<file path="src/rtl/rcc_dom_rst_clk_seq_pkg.sv">
// Shared definitions for the per-domain reset/clock sequencer.
// The state codes are also used by the RCC status registers, so they must not be renumbered.
package rcc_dom_rst_clk_seq_pkg;

  typedef enum logic [2:0] {
    ST_OFF      = 3'd0,
    ST_RST_HOLD = 3'd1,
    ST_CLK_WAIT = 3'd2,
    ST_RUN      = 3'd3,
    ST_GATE     = 3'd4
  } seq_state_e;

  typedef struct packed {
    logic clk_en;
    logic dom_rst_n;
    logic dom_rdy;
    logic stby_ack;
  } seq_out_t;

  localparam seq_out_t OUT_OFF  = '{clk_en: 1'b0, dom_rst_n: 1'b0, dom_rdy: 1'b0, stby_ack: 1'b1};
  localparam seq_out_t OUT_HOLD = '{clk_en: 1'b0, dom_rst_n: 1'b0, dom_rdy: 1'b0, stby_ack: 1'b0};
  localparam seq_out_t OUT_WAIT = '{clk_en: 1'b0, dom_rst_n: 1'b1, dom_rdy: 1'b0, stby_ack: 1'b0};
  localparam seq_out_t OUT_RUN  = '{clk_en: 1'b1, dom_rst_n: 1'b1, dom_rdy: 1'b1, stby_ack: 1'b0};

  function automatic seq_out_t seq_outputs(input seq_state_e st);
    seq_out_t o;
    case (st)
      ST_OFF:      o = OUT_OFF;
      ST_RST_HOLD: o = OUT_HOLD;
      ST_CLK_WAIT: o = OUT_WAIT;
      ST_RUN:      o = OUT_RUN;
      ST_GATE:     o = OUT_WAIT;
      default:     o = OUT_OFF;
    endcase
    return o;
  endfunction

endpackage

</file>
<file path="src/rtl/rcc_dly_cnt.sv">
// Saturating delay counter with clear, increment and a terminal compare against a runtime limit.
// Kept generic so later sequencers can reuse it with their own limits.
module rcc_dly_cnt #(
  parameter int CNT_W = 8
) (
  input  logic             clk,
  input  logic             rst,
  input  logic             clr,
  input  logic             inc,
  input  logic [CNT_W-1:0] limit,
  output logic             done
);

  logic [CNT_W-1:0] cnt_r;

  // Count register: clear wins over increment, and the count holds at all-ones instead of wrapping.
  always_ff @(posedge clk) begin
    if (rst) begin
      cnt_r <= {CNT_W{1'b0}};
    end else if (clr) begin
      cnt_r <= {CNT_W{1'b0}};
    end else if (inc && (cnt_r != {CNT_W{1'b1}})) begin
      cnt_r <= cnt_r + CNT_W'(1);
    end else begin
      cnt_r <= cnt_r;
    end
  end

  assign done = (cnt_r == limit);

endmodule

</file>
<file path="src/rtl/rcc_dom_rst_clk_seq.sv">
// Per-domain reset/clock sequencer: reset hold, reset release, clock enable, and the reverse on standby.
// Every output is a flop loaded from the next-state decode, so nothing is combinational from inputs.
module rcc_dom_rst_clk_seq
  import rcc_dom_rst_clk_seq_pkg::*;
#(
  parameter int RST_DURATION             = 10,
  parameter int CLK_ON_AFTER_RST_RELEASE = 8,
  parameter int GATE_CYCLES              = 4,
  parameter int CNT_W                    = 8
) (
  input  logic       clk,
  input  logic       rst,
  input  logic       pwr_ok,
  input  logic       run_req,
  input  logic       sw_rst,
  output logic       clk_en,
  output logic       dom_rst_n,
  output logic       dom_rdy,
  output logic       stby_ack,
  output logic [2:0] seq_state
);

  if ((RST_DURATION < 1) || (CLK_ON_AFTER_RST_RELEASE < 1) || (GATE_CYCLES < 1) ||
      ((RST_DURATION - 1) >= (1 << CNT_W)) ||
      ((CLK_ON_AFTER_RST_RELEASE - 1) >= (1 << CNT_W)) ||
      ((GATE_CYCLES - 1) >= (1 << CNT_W))) begin : g_bad_param
    $error("rcc_dom_rst_clk_seq: delay parameters must be >=1 and fit in CNT_W bits");
  end

  localparam logic [CNT_W-1:0] LIM_RST  = CNT_W'(RST_DURATION - 1);
  localparam logic [CNT_W-1:0] LIM_CLK  = CNT_W'(CLK_ON_AFTER_RST_RELEASE - 1);
  localparam logic [CNT_W-1:0] LIM_GATE = CNT_W'(GATE_CYCLES - 1);

  seq_state_e       state_r;
  seq_state_e       state_nx_s;
  seq_out_t         out_r;
  logic             cnt_clr_s;
  logic             cnt_inc_s;
  logic [CNT_W-1:0] cnt_lim_s;
  logic             cnt_done_s;

  rcc_dly_cnt #(.CNT_W(CNT_W)) u_dly_cnt (
    .clk   (clk),
    .rst   (rst),
    .clr   (cnt_clr_s),
    .inc   (cnt_inc_s),
    .limit (cnt_lim_s),
    .done  (cnt_done_s)
  );

  // Next-state decode; priority is supply loss, then software reset, then run_req, then counter expiry.
  always_comb begin
    state_nx_s = state_r;
    cnt_clr_s  = 1'b0;
    cnt_inc_s  = 1'b0;
    cnt_lim_s  = {CNT_W{1'b0}};
    case (state_r)
      ST_OFF: begin
        cnt_clr_s = 1'b1;
        if (run_req && pwr_ok) begin
          state_nx_s = ST_RST_HOLD;
        end else begin
          state_nx_s = ST_OFF;
        end
      end
      ST_RST_HOLD: begin
        cnt_lim_s = LIM_RST;
        if (!pwr_ok) begin
          state_nx_s = ST_OFF;
          cnt_clr_s  = 1'b1;
        end else if (sw_rst) begin
          state_nx_s = ST_RST_HOLD;
          cnt_clr_s  = 1'b1;
        end else if (cnt_done_s) begin
          state_nx_s = ST_CLK_WAIT;
          cnt_clr_s  = 1'b1;
        end else begin
          cnt_inc_s = 1'b1;
        end
      end
      // A run_req drop here is deliberately ignored; RUN hands it to GATE one edge later.
      ST_CLK_WAIT: begin
        cnt_lim_s = LIM_CLK;
        if (!pwr_ok) begin
          state_nx_s = ST_OFF;
          cnt_clr_s  = 1'b1;
        end else if (sw_rst) begin
          state_nx_s = ST_RST_HOLD;
          cnt_clr_s  = 1'b1;
        end else if (cnt_done_s) begin
          state_nx_s = ST_RUN;
          cnt_clr_s  = 1'b1;
        end else begin
          cnt_inc_s = 1'b1;
        end
      end
      ST_RUN: begin
        cnt_clr_s = 1'b1;
        if (!pwr_ok) begin
          state_nx_s = ST_OFF;
        end else if (sw_rst) begin
          state_nx_s = ST_RST_HOLD;
        end else if (!run_req) begin
          state_nx_s = ST_GATE;
        end else begin
          state_nx_s = ST_RUN;
        end
      end
      ST_GATE: begin
        cnt_lim_s = LIM_GATE;
        if (!pwr_ok) begin
          state_nx_s = ST_OFF;
          cnt_clr_s  = 1'b1;
        end else if (run_req) begin
          state_nx_s = ST_CLK_WAIT;
          cnt_clr_s  = 1'b1;
        end else if (cnt_done_s) begin
          state_nx_s = ST_OFF;
          cnt_clr_s  = 1'b1;
        end else begin
          cnt_inc_s = 1'b1;
        end
      end
      default: begin
        state_nx_s = ST_OFF;
        cnt_clr_s  = 1'b1;
      end
    endcase
  end

  // State and output flops; outputs are decoded from the next state so they move with the state.
  always_ff @(posedge clk) begin
    if (rst) begin
      state_r <= ST_OFF;
      out_r   <= OUT_OFF;
    end else begin
      state_r <= state_nx_s;
      out_r   <= seq_outputs(state_nx_s);
    end
  end

  assign clk_en    = out_r.clk_en;
  assign dom_rst_n = out_r.dom_rst_n;
  assign dom_rdy   = out_r.dom_rdy;
  assign stby_ack  = out_r.stby_ack;
  assign seq_state = state_r;

endmodule

</file>
<file path="config.mk">
export PLATFORM = ihp-sg13g2
export DESIGN_NAME = rcc_dom_rst_clk_seq
export DESIGN_NICKNAME = d
export VERILOG_FILES = /design/src/rtl/rcc_dom_rst_clk_seq_pkg.sv /design/src/rtl/rcc_dly_cnt.sv /design/src/rtl/rcc_dom_rst_clk_seq.sv
export SDC_FILE = /design/constraint.sdc
export NUM_CORES = 1
export LEC_CHECK = 0
export ABC_AREA = 1
export BUFFER_PORTS_ARGS = -buffer_cell sg13g2_buf_4
export CAP_MARGIN = 20
export CORE_AREA = 25 25 88 91
export DETAILED_ROUTE_END_ITERATION = 6
export DIE_AREA = 0 0 113 116
export SLEW_MARGIN = 10
export SYNTH_ARGS = -nofsm -noshare
export SYNTH_HDL_FRONTEND = slang
export SYNTH_SLANG_ARGS = --single-unit
</file>
<file path="constraint.sdc">
create_clock -name clk -period 1.35 [get_ports clk]
set_input_delay 0.27 -clock clk [delete_from_list [all_inputs] [get_ports clk]]
set_output_delay 0.27 -clock clk [all_outputs]
set_load 0.01 [all_outputs]
</file>
==> results.ini, run 1 <==
[route]
viasPerCell = 4.897
drt-total-wl_um = 2740
vias = 808
ant_nets = 0
dr.first_iter.drc_count = 54
first_pass_iters = 4
wl_per_cell_um = 16.61
drc = 0

[worst_hold_path]
hold_depth = 2
hold_path_class = input port to register
min_to = dom_rst_n$_SDFF_PP0_
worstHoldStart = rst

[clock_tree]
clk_pin_slew_ps = 80
cts_buffers = 3
ctsHoldBuffers = 0
clk_latency_ps = 170
cts_tree = built
cts-root-buf = buf_2
cts.sinks = 14
clock_path_buffers = 2
cts-htree-levels = 1

[final_layout]
fin_nets = 172
final_common_cell = nand2_1
postLayoutCellArea_um2 = 2009
antenna_cells = 0
fin_util_pct = 50.09
area_growth_pct = 27.39
final_cell_mix = nand2_1 (26), inv_1 (17), buf_1 (16)
drive_gt1_share_pct = 22.42
nFillCells = 256

[global_routing]
gr-total-overflow = 0
grtUsageTotal_pct = 2.802
antenna_found_initial = 0
grt_max_degree = 9
grt_pass1_wl_um = 4219
grt_pass1_vias = 756

[logic_synthesis]
yosys_most_used_dff = dfrbpq_1
synth_cells = 122
yosysWarnings = 1
syn_area_um2 = 1577
syn_avg_cell_area_um2 = 12.92
seq_area_frac_synth_pct = 43.50
ys_ff_latch = 14
ys_types = 23

[floorplanning]
die_width_um = 113
fp.coreArea_um2 = 4010
initial_core_util_pct = 39.32
pin_count = 12
die_area_um2 = 13110
fp.dieH_um = 116
taps = 0
rows = 17

[timing]
drv_fanout = 0
setup_tns_ps = 0
slew_headroom_pct = 93.24
hold_viol = 0
fin_crit_ps = 1279
skew_ps = 4.225
tightest_slew_ps = 169.5
fin_crit_sh_pct = 94.73
drv_slew = 0
setup_slack_ps = 71.14
fmax_mhz = 781.9
rsz0062_at_grt = true
setup_viol = 0

[place]
place.gp.congestion = 0.4870
placed_cell_area_um2 = 1891
place_hpwl_um = 2265
port_buffers = 11
place_ws_ps = 60.57

[run]
maxCapViolCount = 0

[pwr]
power.leakage_nw = 131.0
p_per_area_nw_per_um2 = 367.0
peakVddDrop_mv = 3.908
power_mw = 0.7371

[setup_path]
reg2reg_depth = 11
end_kind = register
arrival_ps = 1350
critPathLaunchType = register
r2r_end = stby_ack$_SDFF_PP1_
reg2reg_from = seq_state[0]$_SDFF_PP0_
r2r_setup_slack_ps = 70
crit_type = register to register
cp_max_fo = 5
cp.required_ps = 1420

[status]
outcome = finished clean

final cells by class:
type | count | area, um^2 | area share (%)
Tie cell | 14 | 101.6 | 5.059
Multi-Input combinational cell | 86 | 771.1 | 38.39
Inverter | 20 | 117.9 | 5.872
Timing Repair Buffer | 28 | 299.4 | 14.91
Clock buffer | 3 | 27.22 | 1.355
Sequential cell | 14 | 691.3 | 34.42
power by group:
group          internal, mW  switching (mW)
logic                0.0220          0.0313
registers             0.557         0.00266
clock network        0.0448          0.0791
routing by layer:
layer	global-route usage (%)	vias up	share of wire, %	wire length [um]
Metal2	7.595	331	62	1694
Metal3	3.975	13	37	1001
Metal4	0	0	1.6	44
Metal5	0	-	0	0
Metal1	-	464	-	-
kinds of logic (layout without fill, tap and decap cells):
logic type / Yosys count / in the layout / share of synthesized area, %
DFF: 14 / 14 / 43.50
xor gates and xnor gates: 1 / 1 / 0.9206
AOI/OAI and AO/OA: 15 / 15 / 9.664
and+or+nand+nor: 70 / 70 / 37.63
buffers and inverters: 21 / 51 / 7.825
other: 1 / 14 / 0.4603
worst max-delay path, cell delays in order (launching register included):
cell      delay (ps)
dfrbpq_2         240
inv_4             30
nand3_1          160
nand2_1           70
nand3_1           90
nor2_2            80
nand2_2          100
buf_1             90
a22oi_1          110
nor2b_1          130
nand2_1           50
nand2_1           40
how the worst max path moves through the flow:
stage                             from                               to  slack, ps  cells past startpoint
3_3_place_gp   seq_state[0]$_SDFF_PP0_  u_dly_cnt.cnt_r[2]$_SDFFE_PP0P_        100                     13
3_5_place_dp   seq_state[1]$_SDFF_PP0_  u_dly_cnt.cnt_r[2]$_SDFFE_PP0P_         60                     12
2_1_floorplan  seq_state[0]$_SDFF_PP0_  u_dly_cnt.cnt_r[4]$_SDFFE_PP0P_        160                     12
4_1_cts        seq_state[1]$_SDFF_PP0_                clk_en$_SDFF_PP0_         30                     10
5_1_grt        seq_state[2]$_SDFF_PP0_              stby_ack$_SDFF_PP1_        -40                     11
6_report       seq_state[0]$_SDFF_PP0_              stby_ack$_SDFF_PP1_         70                     11
repair_timing:
item / 4_1_cts / 5_1_grt
gates resized for setup: 0 / 6
setup buffers: 0 / 10
endpoints found under the setup margin: 0 / 12
per-stage QoR:
| step | hold slack [ps] | cells |
|---|---|---|
| 4_1_cts | 242.1 | 155 |
| 2_1_floorplan | 281.8 | 135 |
| 3_3_place_gp | 304.2 | 152 |
| 6_report | 241.4 | 165 |
| 5_1_grt | 232.6 | 165 |
| 3_5_place_dp | 308.5 | 152 |
state kept, by name (all words and copies together) (netlist names):
name             cells
seq_state            3
dom_rst_n            1
u_dly_cnt.cnt_r      8
clk_en               1
stby_ack             1
cell usage after synthesis (2+ instances only):
cell type / instances / area [um^2]
nand2_1: 27 / 196.0
inv_1: 18 / 97.98
dfrbpq_1: 14 / 685.8
nor2_1: 13 / 94.35
a21oi_1: 10 / 90.72
nand3_1: 9 / 81.65
nor2_2: 5 / 54.43
nor3_1: 5 / 45.36
nand2_2: 4 / 43.55
a21oi_2: 2 / 29.03
nand2b_1: 2 / 18.14
nand2b_2: 2 / 29.03
(Power assumes the default switching activity.)
==> run 2, diff against run 1 <==
--- a/config.mk
+++ b/config.mk
@@ -8,9 +8,9 @@
 export ABC_AREA = 1
 export BUFFER_PORTS_ARGS = -buffer_cell sg13g2_buf_4
 export CAP_MARGIN = 20
-export CORE_AREA = 25 25 88 91
+export CORE_AREA = 18 18 81 84
 export DETAILED_ROUTE_END_ITERATION = 6
-export DIE_AREA = 0 0 113 116
+export DIE_AREA = 0 0 99 102
 export SLEW_MARGIN = 10
 export SYNTH_ARGS = -nofsm -noshare
 export SYNTH_HDL_FRONTEND = slang
==> run 2 against run 1 <==
  * Clock skew is 2.4 ps lower
  * Wire length is 6.2% lower
  * Flip-flop and latch count is the same
  * Non-clock buffer count fell by 2
  * Clock power about the same
  * Critical path depth is 1 higher
  * Highest routed layer unchanged
==> results.ini, run 2 (synthesized netlist as in run 1, its figures left out) <==
[pwr]
clockPowerShare_pct = 17.2  ; +0.4 points
intPower_mw = 0.6226  ; -0.21%
switchingPower_mw = 0.1145  ; +1.2%
power_mw = 0.7372  ; about the same
peakVddDrop_mv = 5.596  ; +43%
comb_power_share_pct = 6.9  ; -0.3 points
seq_power_share_pct = 75.9  ; about the same
swShare_pct = 15.53  ; +0.19 points
power.leakage_nw = 130.3  ; -0.55%
p_per_area_nw_per_um2 = 368.4  ; +0.37%

[timing]
drv_slew = 0  ; unchanged
tightest_slew_ps = 141.0  ; -28.58 ps
rsz0062_at_grt = false
fin_crit_sh_pct = 91.70  ; -3.0 points
hold_viol = 0  ; unchanged
fmax_mhz = 807.8  ; +3.3%
slew_headroom_pct = 94.38  ; +1.1 points
fin_crit_ps = 1238  ; -40.87 ps
setup_viol = 0  ; unchanged
skew_ps = 1.780  ; -2.445 ps
setup_tns_ps = 0  ; unchanged
drv_fanout = 0  ; unchanged

[setup_path]
cp.required_ps = 1420  ; about the same
cp_max_fo = 6  ; +1
cp_cell_sequence = inv_4 > nand3_1 > buf_4 > nand2_1 > nand3_1 > nor2_2 > nand2_2 > nand2_2 > a21oi_2 > buf_2 > a21oi_1 > and2_1
worst_path_max_delay_cell = dfrbpq_2
critPathLaunchType = register
max_stage_delay_ps = 240  ; about the same
crit_type = register to register
arrival_ps = 1310  ; -40 ps
end_kind = register

[global_routing]
antenna_found_initial = 0  ; unchanged
grtUsageTotal_pct = 3.796  ; +0.99 points
gr-total-overflow = 0  ; unchanged
grt_pass1_vias = 813  ; +7.5%
grt_pass1_wl_um = 4442  ; +5.3%
grt_max_degree = 8  ; -1

[final_layout]
top_register = u_dly_cnt.cnt_r
final_common_cell = nand2_1
largest_reg_flops = 8  ; unchanged
nFillCells = 260  ; +1.6%
drive_gt1_share_pct = 25.15  ; +2.7 points
final_cell_mix = nand2_1 (26), inv_1 (18), tiehi (14)
fin_nets = 170  ; -1.2%
fin_util_pct = 49.91  ; -0.18 points
antenna_cells = 0  ; unchanged
area_growth_pct = 26.93

[route]
drc = 0  ; unchanged
vias = 823  ; +1.9%
first_pass_iters = 4  ; unchanged
drt-total-wl_um = 2569  ; -6.2%
wl_per_cell_um = 15.76  ; -5.1%
viasPerCell = 5.049  ; +3.1%
ant_nets = 0  ; unchanged
dr.first_iter.drc_count = 42  ; -22%

[run]
maxCapViolCount = 0  ; unchanged

[place]
place.gp.congestion = 0.4355  ; -11%
port_buffers = 11  ; unchanged
place_hpwl_um = 2096  ; -7.5%

[clock_tree]
clk_pin_slew_ps = 80  ; about the same
cts-root-buf = buf_2
cts-htree-levels = 1  ; unchanged
cts.sinks = 14  ; unchanged
cts_tree = built
clk_latency_ps = 170  ; about the same
cts_buffers = 3  ; unchanged
clock_path_buffers = 2  ; unchanged

[floorplanning]
fp.coreArea_um2 = 4010  ; unchanged
rows = 17  ; unchanged
pin_count = 12  ; unchanged
die_width_um = 99  ; -12%
initial_core_util_pct = 39.32  ; unchanged
fp.dieH_um = 102  ; -12%
die_area_um2 = 10100  ; -23%
taps = 0  ; unchanged

[worst_hold_path]
hold_path_class = input port to register

[status]
outcome = finished clean

## run 2: power by group through the flow
stage                     sequential, mW  combinational (mW)  clock [mW]
after floorplan                    0.572              0.0266           0
after global placement             0.572              0.0456           0
after detailed placement           0.572              0.0459           0
after CTS                          0.559              0.0461       0.133
after global routing               0.557              0.0582       0.146
final                              0.560              0.0508       0.127
## run 2: timing repair
action	in CTS	in global routing
gates resized for setup	1	7
hold buffers	0	0
pin swaps	0	3
setup endpoints to repair	1	11
setup buffers	0	8
## run 2: cell type report
cell class / instances / area, um^2 / share of cell area, %
tie: 14 / 101.6 / 5.077
sequential: 14 / 693.1 / 34.63
multi-input combinational: 86 / 783.8 / 39.17
timing repair buffer: 26 / 279.4 / 13.96
clock buffer: 3 / 27.22 / 1.360
inverter: 20 / 116.1 / 5.802
## run 2: worst paths after layout
path,from,to,slack [ps],cells after the start
max,seq_state[0]$_SDFF_PP0_,u_dly_cnt.cnt_r[2]$_SDFFE_PP0P_,110,12
min,rst,dom_rst_n$_SDFF_PP0_,240,2
max reg2reg,seq_state[0]$_SDFF_PP0_,u_dly_cnt.cnt_r[2]$_SDFFE_PP0P_,110,12
min reg2reg,u_dly_cnt.cnt_r[0]$_SDFFE_PP0P_,u_dly_cnt.cnt_r[0]$_SDFFE_PP0P_,330,1
## run 2: layer usage
layer / wire length [um] / vias to the layer above / track usage, %
Metal2: 1540 / 348 / 10.95
Metal5: 0 / - / 0
Metal1: - / 462 / -
Metal4: 57 / 0 / 0
Metal3: 971 / 13 / 4.868
## run 2: critical path: cells and delay by family (launching register included)
kind	cells	cell delay, ps
flops	1	240
simple gates	7	540
buf+inv	3	240
compound gates	2	120
## run 2: per-stage QoR
| stage | setup slack [ps] | cell area [um^2] | hold slack [ps] | cells |
|---|---|---|---|---|
| after global placement | 51.29 | 1874 | 300.8 | 152 |
| final | 112.0 | 2001 | 238.6 | 163 |
| after CTS | 2.780 | 1903 | 233.5 | 155 |
| after floorplan | 155.3 | 1671 | 281.8 | 135 |
| after global routing | 0.6386 | 2001 | 227.2 | 163 |
| after detailed placement | -6.589 | 1874 | 310.7 | 152 |
==> run 3, diff against run 2 <==
--- a/config.mk
+++ b/config.mk
@@ -5,7 +5,6 @@
 export SDC_FILE = /design/constraint.sdc
 export NUM_CORES = 1
 export LEC_CHECK = 0
-export ABC_AREA = 1
 export BUFFER_PORTS_ARGS = -buffer_cell sg13g2_buf_4
 export CAP_MARGIN = 20
 export CORE_AREA = 18 18 81 84
==> run 3 against run 2 <==
  * Flip-flop and latch count stayed put
  * Clock skew is 0.74 ps higher
  * Combinational power is 20% lower
  * Largest power group unchanged
  * Cell area is 5.6% lower
  * Sequential power hardly changed
  * Area after synthesis is 3.5% higher
  * Setup slack worse by 26 ps
==> results.ini, run 3 <==
[logic_synthesis]
yosys_most_used_dff = dfrbpq_1
ys_ff_latch = 14  ; unchanged
seq_area_frac_synth_pct = 42.05  ; -1.5 points
ys_types = 32  ; +39%
yosysTopAreaCellShare_pct = 42.05  ; -1.5 points
yosysTopAreaCell = dfrbpq_1
yosysWarnings = 1  ; unchanged
synthTopCellsByCount = dfrbpq_1 (14), inv_1 (14), nor2_1 (12)
synth_cells = 109  ; -11%
syn_avg_cell_area_um2 = 14.96  ; +16%
syn_area_um2 = 1631  ; +3.5%
synth_area_leaders = dfrbpq_1 (42%), a21oi_1 (5.6%), nor2_1 (5.3%), inv_1 (4.7%), a21o_1 (4.7%)

[final_layout]
register_area_um2 = 696.7  ; +0.52%
antenna_cells = 0  ; unchanged
fin_util_pct = 47.10  ; -2.8 points
multi_input_area_um2 = 782.0  ; -0.23%
postLayoutCellArea_um2 = 1889  ; -5.6%
drive_gt1_share_pct = 22.63  ; -2.5 points
final_cell_mix = inv_1 (14), tiehi (14), nor2_1 (12), buf_4 (12), a21oi_1 (10)
nFillCells = 250  ; -3.8%
stdcell_count = 137  ; -16%
top_register = u_dly_cnt.cnt_r
area_growth_pct = 15.80
largest_reg_flops = 8  ; unchanged
fin_nets = 144  ; -15%

[timing]
setup_viol = 0  ; unchanged
drv_slew = 0  ; unchanged
slew_headroom_pct = 90.89  ; -3.5 points
setup_slack_ps = 86.40  ; -25.61 ps
fin_crit_sh_pct = 93.60  ; +1.9 points
tightest_slew_ps = 228.5  ; +87.50 ps
hold_ws_ps = 250.0  ; +11.39 ps
fmax_mhz = 791.4  ; -2.0%
drv_fanout = 0  ; unchanged
skew_ps = 2.520  ; +0.7397 ps
fin_crit_ps = 1264  ; +25.61 ps
rsz0062_at_grt = false
setup_tns_ps = 0  ; unchanged
hold_viol = 0  ; unchanged

[run]
maxCapViolCount = 0  ; unchanged

[global_routing]
grt_pass1_wl_um = 4536  ; +2.1%
grtUsageTotal_pct = 4.036  ; +0.24 points
grt_pass1_vias = 777  ; -4.4%
gr-total-overflow = 0  ; unchanged
antenna_found_initial = 0  ; unchanged
grt_max_degree = 9  ; +1

[route]
first_pass_iters = 4  ; unchanged
viasPerCell = 5.964  ; +18%
wl_metal2_um = 1407  ; -8.6%
drt-total-wl_um = 2774  ; +8.0%
metal3_length_um = 1274  ; +31%
wl_per_cell_um = 20.25  ; +28%
dr.first_iter.drc_count = 70  ; +67%
maxUsedRoutingLayer = Metal4
wl_metal4_um = 92  ; +61%
vias = 817  ; -0.73%
drc = 0  ; unchanged
ant_nets = 0  ; unchanged

[floorplanning]
pin_count = 12  ; unchanged
die_width_um = 99  ; unchanged
fp.dieH_um = 102  ; unchanged
rows = 17  ; unchanged
initial_core_util_pct = 40.68  ; +1.4 points
taps = 0  ; unchanged
die_area_um2 = 10100  ; unchanged
fp.coreArea_um2 = 4010  ; unchanged

[place]
port_buffers = 11  ; unchanged
dp.cells = 133  ; -13%
place_hpwl_um = 2248  ; +7.3%
placed_cell_area_um2 = 1825  ; -2.6%
place.gp.congestion = 0.4720  ; +8.4%
place_ws_ps = 51.62  ; +58.21 ps

[pwr]
power_mw = 0.7234  ; -1.9%
power.leakage_nw = 138.9  ; +6.7%
peakVddDrop_mv = 2.575  ; -54%
p_per_area_nw_per_um2 = 383.0  ; +4.0%

[clock_tree]
cts_tree = built
clk_pin_slew_ps = 80  ; about the same
cts.sinks = 14  ; unchanged
cts-htree-levels = 1  ; unchanged
cts-root-buf = buf_2
clock_path_buffers = 2  ; unchanged
cts_buffers = 3  ; unchanged
clk_latency_ps = 170  ; about the same

[setup_path]
cp_max_fo = 5  ; -1
cp.required_ps = 1410  ; about the same
critPathLaunchType = register
arrival_ps = 1330  ; +20 ps
crit_type = register to register
end_kind = register

[status]
outcome = finished clean

[worst_hold_path]
hold_path_class = input port to register

[run 3: cell types whose count changed after synthesis, moves of 2 or more]
| cell | previous run | this run |
|---|---|---|
| nor2b_1 | 1 | 3 |
| a21o_1 | 1 | 6 |
| nor4_1 | 0 | 3 |
| nor3_2 | 0 | 3 |
| nor2_2 | 5 | 1 |
| nand4_1 | 0 | 2 |
| nand2_1 | 27 | 4 |
| inv_1 | 18 | 14 |
| o21ai_1 | 1 | 8 |
| nand2_2 | 4 | 1 |
| a221oi_1 | 0 | 2 |
| nand3_1 | 9 | 2 |
| a21oi_2 | 2 | 0 |
[run 3: worst max-delay path, cell delays in order, from the launching register on]
cell      delay (ps)
dfrbpq_1         220
or4_1            210
a221oi_1         100
and4_2           240
a21oi_1           80
o21ai_1          150
a21o_1           140
[run 3: repair_timing]
action / 4_1_cts / 5_1_grt
resized for setup: 0 / 9
endpoints found under the setup margin: 0 / 11
setup buffers: 0 / 1
hold buffers: 0 / 0
[run 3: final timing paths]
check	slack, ps	start	endpoint	cells after the start
worst max-delay path	90	u_dly_cnt.cnt_r[7]$_SDFFE_PP0P_	stby_ack$_SDFF_PP1_	6
worst min-delay path	250	rst	seq_state[0]$_SDFF_PP0_	2
worst max register to register	90	u_dly_cnt.cnt_r[7]$_SDFFE_PP0P_	stby_ack$_SDFF_PP1_	6
worst min register to register	350	u_dly_cnt.cnt_r[6]$_SDFFE_PP0P_	u_dly_cnt.cnt_r[6]$_SDFFE_PP0P_	2
[run 3: layer usage]
metal	global-route usage, %	up-vias
Metal1	-	426
Metal2	10.20	367
Metal3	6.317	24
Metal4	0	0
Metal5	0	-
[run 3: cells by family after synthesis]
| logic type | count (synthesis) | synth area share (%) |
|---|---|---|
| other cells | 1 | 0.4450 |
| buf+inv | 18 | 10.23 |
| flops | 14 | 42.05 |
| compound gates | 28 | 17.79 |
| xor+xnor | 2 | 1.780 |
| simple gates | 46 | 27.70 |
[run 3: power by group]
group | switching (mW) | internal (mW)
Sequential | 0.00163 | 0.556
Combinational | 0.0236 | 0.0171
Clock | 0.0805 | 0.0448
Total | 0.106 | 0.618
[run 3: layout make-up]
cell class / count / share of cell area [%]
Inverter: 14 / 4.035
Timing Repair Buffer: 16 / 10.85
Clock buffer: 3 / 1.441
Multi-Input combinational cell: 76 / 41.40
Tie cell: 14 / 5.379
Sequential cell: 14 / 36.89
